==> src/rtl/idecoder_seq.sv <==
// idecoder_seq: instruction register with decoded immediate/opcode fields, plus a
// handshaked sequencer that issues the register-file operand steps of each instruction.
module idecoder_seq #(
    parameter int DATA_W        = 16,
    parameter int RF_READ_PORTS = 1
) (
    input  logic              clk,
    input  logic              rst,
    input  logic              ir_valid,
    output logic              ir_ready,
    input  logic [15:0]       ir,
    output logic [2:0]        opcode,
    output logic [1:0]        ALU_op,
    output logic [1:0]        shift_op,
    output logic [DATA_W-1:0] sximm5,
    output logic [DATA_W-1:0] sximm8,
    output logic              step_valid,
    input  logic              step_ready,
    output logic              rd_en,
    output logic              wr_en,
    output logic [1:0]        reg_sel,
    output logic [2:0]        r_addr,
    output logic [2:0]        w_addr,
    output logic [2:0]        r_addr_b,
    output logic              last,
    output logic              busy
);

    typedef enum logic [1:0] {
        IDLE   = 2'd0,
        READ_A = 2'd1,
        READ_B = 2'd2,
        WRITE  = 2'd3
    } state_t;

    localparam bit DUAL = (RF_READ_PORTS == 2);

    state_t      state_q, state_d, next_step;
    logic [15:0] ir_q, ir_d;
    logic        retire;
    logic        arith;
    logic        is_cmp;
    logic        mov_imm;

    // First step is chosen from the word being loaded, not from the register.
    function automatic state_t first_step(input logic [2:0] op, input logic [1:0] alu);
        state_t s;
        s = IDLE;
        if (op == 3'b101)
            s = READ_A;
        else if (op == 3'b110 && alu == 2'b00)
            s = READ_A;
        else if (op == 3'b110 && alu == 2'b10)
            s = WRITE;
        return s;
    endfunction

    function automatic state_t after_step(input state_t st, input logic two_src, input logic cmp);
        state_t s;
        s = IDLE;
        case (st)
            READ_A: begin
                if (!two_src)
                    s = WRITE;
                else if (!DUAL)
                    s = READ_B;
                else if (!cmp)
                    s = WRITE;
            end
            READ_B:  if (!cmp) s = WRITE;
            default: s = IDLE;
        endcase
        return s;
    endfunction

    assign arith   = (ir_q[15:13] == 3'b101) && (ir_q[12:11] != 2'b11);
    assign is_cmp  = (ir_q[15:13] == 3'b101) && (ir_q[12:11] == 2'b01);
    assign mov_imm = (ir_q[15:13] == 3'b110) && (ir_q[12:11] == 2'b10);

    assign opcode   = ir_q[15:13];
    assign ALU_op   = ir_q[12:11];
    assign shift_op = ir_q[4:3];
    assign sximm5   = {{(DATA_W-5){ir_q[4]}}, ir_q[4:0]};
    assign sximm8   = {{(DATA_W-8){ir_q[7]}}, ir_q[7:0]};
    assign busy     = (state_q != IDLE);

    always_comb begin
        next_step  = after_step(state_q, arith, is_cmp);
        step_valid = (state_q != IDLE);
        last       = step_valid && (next_step == IDLE);
        retire     = step_valid && step_ready;
        ir_ready   = !rst && (!step_valid || (retire && last));
        ir_d       = ir_q;
        state_d    = state_q;
        if (ir_valid && ir_ready) begin
            ir_d    = ir;
            state_d = first_step(ir[15:13], ir[12:11]);
        end else if (retire) begin
            state_d = last ? IDLE : next_step;
        end
    end

    always_comb begin
        rd_en   = (state_q == READ_A) || (state_q == READ_B);
        wr_en   = (state_q == WRITE);
        reg_sel = 2'b00;
        case (state_q)
            READ_A:  reg_sel = arith ? 2'b10 : 2'b00;
            WRITE:   reg_sel = mov_imm ? 2'b10 : 2'b01;
            default: reg_sel = 2'b00;
        endcase
        r_addr = ir_q[2:0];
        case (reg_sel)
            2'b10:   r_addr = ir_q[10:8];
            2'b01:   r_addr = ir_q[7:5];
            default: r_addr = ir_q[2:0];
        endcase
        w_addr   = r_addr;
        // With two read ports, Rm rides alongside Rn on the single read step.
        r_addr_b = (DUAL && state_q == READ_A && arith) ? ir_q[2:0] : 3'b000;
    end

    always_ff @(posedge clk or posedge rst) begin
        if (rst) begin
            state_q <= IDLE;
            ir_q    <= '0;
        end else begin
            state_q <= state_d;
            ir_q    <= ir_d;
        end
    end

endmodule

==> config.mk <==
export PLATFORM = ihp-sg13g2
export DESIGN_NAME = idecoder_seq
export DESIGN_NICKNAME = d
export VERILOG_FILES = /design/src/rtl/idecoder_seq.sv
export SDC_FILE = /design/constraint.sdc
export NUM_CORES = 1
export LEC_CHECK = 0
export BUFFER_PORTS_ARGS = -buffer_cell sg13g2_buf_2
export CAP_MARGIN = 10
export CORE_MARGIN = 20
export CORE_UTILIZATION = 35
export CTS_CLUSTER_DIAMETER = 50
export DETAILED_ROUTE_END_ITERATION = 8
export HOLD_SLACK_MARGIN = 0.12
export SYNTH_ARGS = -nofsm -noshare
export SYNTH_HDL_FRONTEND = slang
export SYNTH_SLANG_ARGS = --single-unit
==> constraint.sdc <==
create_clock -name clk -period 1.45 [get_ports clk]
set_input_delay 0.2175 -clock clk [delete_from_list [all_inputs] [get_ports clk]]
set_output_delay 0.2175 -clock clk [all_outputs]
set_load 0.005 [all_outputs]
==> metrics.csv, run 1 <==
metric;value;unit
hp-start;ir[3];
powerDensity;1050;nW/um^2
finish.utilization;0.447;
skew;7.57;ps
insertion_delay;190;ps
area_growth;18.4;%
clk_pin_slew;40;ps
setup_violations;0;
layout.area.seq;882;um^2
hpwl;4.38;mm
status;completed;
fillers;346;
endpoint_kind;output port;
initial_core_util;0.377;
antenna_found_initial;0;
cts.sinks;18;
finalWorstSetupSlack;108;ps
place_area;2380;um^2
drt_iter0_drc;32;
layout_common_cells;73 x buf_2, 18 x dfrbpq_1, 9 x mux2_1, 8 x nand2_1;
max_slew.worst_pin.slew;235;ps
p_leak;204;nW
ant_nets;0;
first_global_vias;974;
holdPathStages;2;
vias;894;
cts_inserted_buffers;5;
nNetsFinal;194;
ys.flop_type;dfrbpq_1;
final_area;2460;um^2
maxSlewHeadroom;0.906;
rr_worst_depth;6;
slew_violations;0;
worstPathMaxFanout;4;
synth-xor-area-share;0;
top_layer;Metal4;
synth_compound_area_frac;0.0557;
postCtsHoldBufs;0;
worstSetupPathType;reg2out;
netlist_area;2080;um^2
avgSynthCellArea;15.4;um^2
cts_setup_buffers;0;
cts_tree;built;
grt-ovfl-total;0;
ios;76;
crit_arrival;1120;ps
start_kind;register;
htreeDepth;2;
dieArea;13700;um^2
synth.mux.area_fraction;0.146;
die_h;117;um
drc_errors;0;
rows;19;
hold_path_end;ir_q[3];
wl_per_cell;29.0;um
rr_startpoint;ir_q[12];
clock.fmax;745;MHz
wirelength;5.04;mm
drv_fanout;0;
diodes;0;
final_common_cell;buf_2;
yosysSeqAreaShare;0.424;
routabilityCongestion;0.565;
irDropWorstVdd;7860;uV
crit_required;1230;ps
first_pass_iters;3;
grt_pass1_wl;7.26;mm
finalHoldViolations;0;
cts_root_buffer;buf_4;
die_w;117;um
cts_max_path_buffers;2;
synth-simple-area-share;0.153;
yosysWarnings;1;
rr_endpoint;ir_q[9];
cts_resized;0;
via_per_inst;5.14;
route.metal4.wl;15;um
regToRegSetupSlack;220;ps
drt-metal2-wl;2.75;mm
synth.distinct_cells;25;
final.period_utilization;0.926;
syn_inst;135;
io_buffers;72;
worst_hold_slack;225;ps
synth_comb_area_leader;buffers and inverters;
drv_cap;0;
rsz0062_at_grt;false;
hold_path_class;in2reg;
multi_input_area;742;um^2
grtUsageTotal;0.0495;
drive_above_1_share;0.511;
core;5520;um^2
wl_metal3;2.27;mm
period_minus_slack;1340;ps
grt_max_degree;9;
tap_cells;0;
dpl_worst_slack;246;ps
synth-seq-cells;18;
fin_tns_setup;0;ps
power by group:
part	switching, mW	internal [mW]
Combinational	0.502	0.674
Clock	0.115	0.131
Sequential	0.159	1.01
Total	0.776	1.82
area by class of cell:
| class | count | share of cell area |
|---|---|---|
| inverters | 4 | 0.00884 |
| clock inverters | 2 | 0.00442 |
| flip-flops and latches | 18 | 0.358 |
| repair buffers | 80 | 0.289 |
| tie cells | 3 | 0.00884 |
| clock buffers | 5 | 0.0295 |
| multi-input cells | 62 | 0.301 |
routing by layer:
metal   up-vias  GRT usage
Metal1      494          -
Metal2      396      0.123
Metal3        4     0.0802
Metal4        0          0
Metal5        -          0
worst max-delay path: stages (launching register included):
cell,delay [ps]
dfrbpq_1,220
nor2b_1,150
nand4_1,140
and2_1,140
a22oi_1,100
nand2_1,100
buf_2,100
worst max path at each step:
stage | startpoint | end | slack (ps) | cells after the start
3_3_place_gp | ir_q[15] | ir_q[8] | 270 | 6
6_report | ir_q[14] | w_addr[1] | 110 | 6
4_1_cts | ir_q[14] | r_addr[1] | 50 | 6
5_1_grt | ir_q[14] | w_addr[0] | 4 | 6
3_5_place_dp | ir_q[12] | ir_q[9] | 250 | 6
2_1_floorplan | rst | ir_q[4] | 230 | 6
cell families (layout without fill, tap and decap cells):
kind of cell | count (synthesis) | count (layout)
and+or+nand+nor | 34 | 34
DFF | 18 | 18
buffers and inverters | 54 | 91
muxes | 16 | 16
other | 1 | 3
AOI/OAI and AO/OA | 12 | 12
flip-flops by register name (all words and copies together) (netlist names):
| name | cells |
|---|---|
| ir_q | 16 |
| state_q | 2 |
Yosys cell counts (all sizes together) (2+ instances only):
cell type	number	share of area
o21ai	6	0.026
nor2	2	0.0070
dfrbpq	18	0.42
or2	3	0.013
and2	3	0.013
nand2b	3	0.016
a21oi	2	0.0087
nand2	9	0.033
mux2	16	0.15
a22oi	4	0.021
nand3	2	0.0087
inv	4	0.010
buf	50	0.21
nand4	3	0.016
nor2b	4	0.017
nand3b	2	0.012
stage by stage:
stage          power (mW)  std cells
5_1_grt              2.75        174
3_3_place_gp         2.35        167
6_report             2.59        174
2_1_floorplan        1.92        137
4_1_cts              2.63        174
3_5_place_dp         2.38        167
No activity file was read; power rests on OpenSTA's default activity.
==> run 2: changes to the inputs <==
- CTS_BUF_LIST: not set -> sg13g2_buf_16
- PLACE_DENSITY: not set -> 0.68
- SKIP_CTS_REPAIR_TIMING: not set -> 1
==> metrics.csv, run 2 (synthesis results as in run 1) <==
metric;value;unit
status;completed;
cts_max_path_buffers;2;
finalHoldViolations;0;
insertion_delay;130;ps
layout_common_cells;73 x buf_2, 18 x dfrbpq_1, 9 x mux2_1, 8 x nand2_1;
final_area;2610;um^2
routabilityCongestion;0.564;
use_metal2;0.122;
grt_pass1_wl;7.24;mm
grt_use_metal4;0;
cts.sinks;18;
crit_arrival;1090;ps
first_global_vias;1005;
die_w;117;um
diodes;0;
reg.largest.list;ir_q x16, state_q x2;
place_area;2380;um^2
layout.area.seq;882;um^2
final_common_cell;buf_2;
irDropWorstVdd;3520;uV
io_buffers;72;
wl_metal3;2.14;mm
ios;76;
grtUsageTotal;0.0487;
combPwrFrac;0.386;
hp-start;ir[1];
drt_iter0_drc;31;
fillers;344;
fin_tns_setup;0;ps
p_switching;817;uW
initial_core_util;0.377;
finalWorstSetupSlack;142;ps
clk_pin_slew;20;ps
grt.busiest_layer;Metal2;
max_flop_register;ir_q;
pwr-share-clk;0.223;
vias;895;
hold_path_class;in2reg;
dieArea;13700;um^2
maxSlewHeadroom;0.906;
power.internal;2.19;mW
rr_startpoint;ir_q[12];
largest_reg_flops;16;
endpoint_kind;output port;
period_minus_slack;1310;ps
drt-metal2-wl;2.61;mm
via_per_inst;5.14;
slew_violations;0;
seqPwrFrac;0.391;
rsz0062_at_grt;false;
rows;19;
ant_nets;0;
skew;0.862;ps
tap_cells;0;
antenna_found_initial;0;
cts_tree;built;
first_pass_iters;4;
drv_cap;0;
wirelength;4.84;mm
core;5520;um^2
cts_root_buffer;buf_16;
nNetsFinal;194;
drv_fanout;0;
dpl_worst_slack;222;ps
powerDensity;1150;nW/um^2
crit_required;1230;ps
cts_inserted_buffers;5;
worstSetupPathType;reg2out;
drive_above_1_share;0.506;
clock.fmax;765;MHz
use_metal3;0.0781;
grt_max_degree;9;
route.metal4.wl;84;um
drc_errors;0;
wl_per_cell;27.8;um
worst_hold_slack;279;ps
die_h;117;um
setup_violations;0;
multi_input_area;737;um^2
hpwl;4.26;mm
grt-ovfl-total;0;
final.period_utilization;0.902;
htreeDepth;2;
worstPathMaxFanout;7;
area_growth;25.5;%
crit_start;state_q[1];
max_slew.worst_pin.slew;235;ps
switching_share;0.271;
start_kind;register;
p_leak;200;nW
==> run 2: cell count changes in the layout (fill, tap and decap cells not counted) <==
cell | previous run | this run
a21oi_2 | 1 | 0
a21oi_1 | 1 | 2
buf_16 | 0 | 5
buf_4 | 5 | 0
==> run 2: per-stage QoR <==
step / power, mW / util / std cells
after floorplan: 1.92 / - / 137
after global placement: 2.35 / 0.431 / 167
after detailed placement: 2.37 / 0.431 / 167
after CTS: 3.05 / 0.474 / 174
after global routing: 3.18 / 0.474 / 174
final: 3.01 / 0.474 / 174
==> run 2: power groups by stage <==
stage          clock (mW)  sequential (mW)  combinational, mW
2_1_floorplan           0             1.13              0.790
5_1_grt             0.696             1.21               1.27
3_3_place_gp            0             1.17               1.18
6_report            0.671             1.18               1.16
4_1_cts             0.681             1.18               1.19
3_5_place_dp            0             1.19               1.18
==> run 2: path summary, 6_finish.rpt <==
kind                       cells past startpoint  slack, ps   endpoint
min                                            2        280    ir_q[1]
min in group asynchronous                      2        380    ir_q[9]
max                                            6        140  r_addr[0]
max reg2reg                                    6        220   ir_q[12]
max in group asynchronous                      3        770    ir_q[1]
min reg2reg                                    1        330    ir_q[5]
==> run 2: per-layer routing <==
layer   vias up  part of all wire
Metal5        -                 0
Metal4        0             0.017
Metal3        8              0.44
Metal2      396              0.54
Metal1      491                 -
==> run 2: cell type report <==
type | count | share of cell area
clock buffer | 5 | 0.0868
clock inverter | 2 | 0.00417
inverter | 4 | 0.00833
multi-input combinational | 62 | 0.282
sequential | 18 | 0.337
tie | 3 | 0.00833
timing repair buffer | 80 | 0.273
==> run 2: critical path, cell delays in order (launching register included) <==
cell and delay, ps:
dfrbpq_1 210, buf_1 130, or3_1 160, a21oi_1 170
a22oi_1 120, nand2_1 70, buf_2 90
==> run 3: changes to the inputs <==
- CTS_CLUSTER_DIAMETER: 50 -> not set
- CTS_CLUSTER_SIZE: not set -> 4
- REMOVE_ABC_BUFFERS: not set -> 1
==> metrics.csv, run 3 (synthesis results as in run 1) <==
metric;value;unit
grt_pass1_wl;7.14;mm
route.metal4.wl;24;um
cts_max_path_buffers;2;
p_leak;203;nW
vias;897;
rsz0062_at_grt;false;
via_per_inst;5.16;
io_buffers;72;
largest_reg_flops;16;
setup_violations;0;
rows;19;
hold_path_class;in2reg;
hp-start;ir[6];
drv_fanout;0;
insertion_delay;130;ps
finalHoldViolations;0;
first_global_vias;999;
grtUsageTotal;0.0485;
worstPathMaxFanout;7;
crit_arrival;1110;ps
initial_core_util;0.377;
drc_errors;0;
period_minus_slack;1330;ps
hpwl;4.17;mm
first_pass_iters;4;
clock.fmax;751;MHz
grt_max_degree;9;
final_area;2620;um^2
drt_iter0_drc;38;
endpoint_kind;output port;
max_slew.worst_pin.slew;237;ps
powerDensity;1150;nW/um^2
rr_startpoint;ir_q[15];
nNetsFinal;194;
area_growth;25.8;%
worstSetupPathType;reg2out;
crit_start;state_q[1];
wl_metal3;2.26;mm
htreeDepth;2;
place_area;2380;um^2
status;completed;
cts_root_buffer;buf_16;
drt-metal2-wl;2.47;mm
finalWorstSetupSlack;118;ps
ios;76;
irDropWorstVdd;8750;uV
crit_required;1230;ps
antenna_found_initial;0;
routabilityCongestion;0.582;
final_common_cell;buf_2;
drive_above_1_share;0.506;
drv_cap;0;
clk_pin_slew;20;ps
dpl_worst_slack;235;ps
cts_tree;built;
skew;0.924;ps
slew_violations;0;
fillers;321;
reg.largest.list;ir_q x16, state_q x2;
tap_cells;0;
start_kind;register;
layout_common_cells;72 x buf_2, 18 x dfrbpq_1, 9 x mux2_1, 8 x nand2_1;
grt-ovfl-total;0;
ant_nets;0;
wirelength;4.76;mm
cts_inserted_buffers;5;
dieArea;13700;um^2
cp-endpoint;r_addr[1];
die_h;117;um
wl_per_cell;27.3;um
diodes;0;
die_w;117;um
core;5520;um^2
final.period_utilization;0.918;
regToRegSetupSlack;220;ps
fin_tns_setup;0;ps
max_flop_register;ir_q;
rr_worst_depth;6;
cts.sinks;18;
maxSlewHeadroom;0.905;
rr_endpoint;ir_q[1];
## run 3: cell types whose count changed in the layout (fill, tap and decap cells not counted)
cell and delta:
buf_4 +1, buf_2 -1
## run 3: worst min path at each step
stage | endpoint | slack, ps | depth (start not counted)
after floorplan | ir_q[10] | 320 | 1
after global placement | ir_q[6] | 320 | 1
after detailed placement | ir_q[6] | 330 | 1
after CTS | ir_q[6] | 270 | 2
after global routing | ir_q[7] | 280 | 2
final | ir_q[6] | 280 | 2
## run 3: worst max-delay path, stage by stage, from the launching register on
cell	delay (ps)
dfrbpq_1	210
buf_1	140
or3_1	160
a21oi_1	180
a22oi_1	130
nand2_1	70
buf_2	90
## run 3: report_power, final
part / switching (mW) / total, mW / internal [mW]
clock network: 0.166 / 0.671 / 0.505
logic: 0.485 / 1.16 / 0.676
registers: 0.160 / 1.18 / 1.02
## run 3: per-layer routing
layer   part of all wire  global-route usage  up-vias
Metal3              0.48              0.0815        8
Metal4            0.0050                   0        0
Metal5                 0                   0        -
Metal2              0.52               0.117      396
Metal1                 -                   -      493
## run 3: area by class of cell
cell class | count | area, um^2 | area share
Timing Repair Buffer | 80 | 719 | 0.274
Sequential cell | 18 | 882 | 0.337
Tie cell | 3 | 21.8 | 0.00832
Clock buffer | 5 | 227 | 0.0866
Clock inverter | 2 | 10.9 | 0.00416
Inverter | 4 | 21.8 | 0.00832
Multi-Input combinational cell | 62 | 737 | 0.281
## run 3: stage by stage
stage / instances / util / power (mW) / hold slack (ps)
after global placement: 167 / 0.432 / 2.35 / 323
final: 174 / 0.475 / 3.01 / 277
after global routing: 174 / 0.475 / 3.18 / 276
after CTS: 174 / 0.475 / 3.05 / 271
after floorplan: 87 / - / 1.63 / 317
after detailed placement: 167 / 0.432 / 2.37 / 326
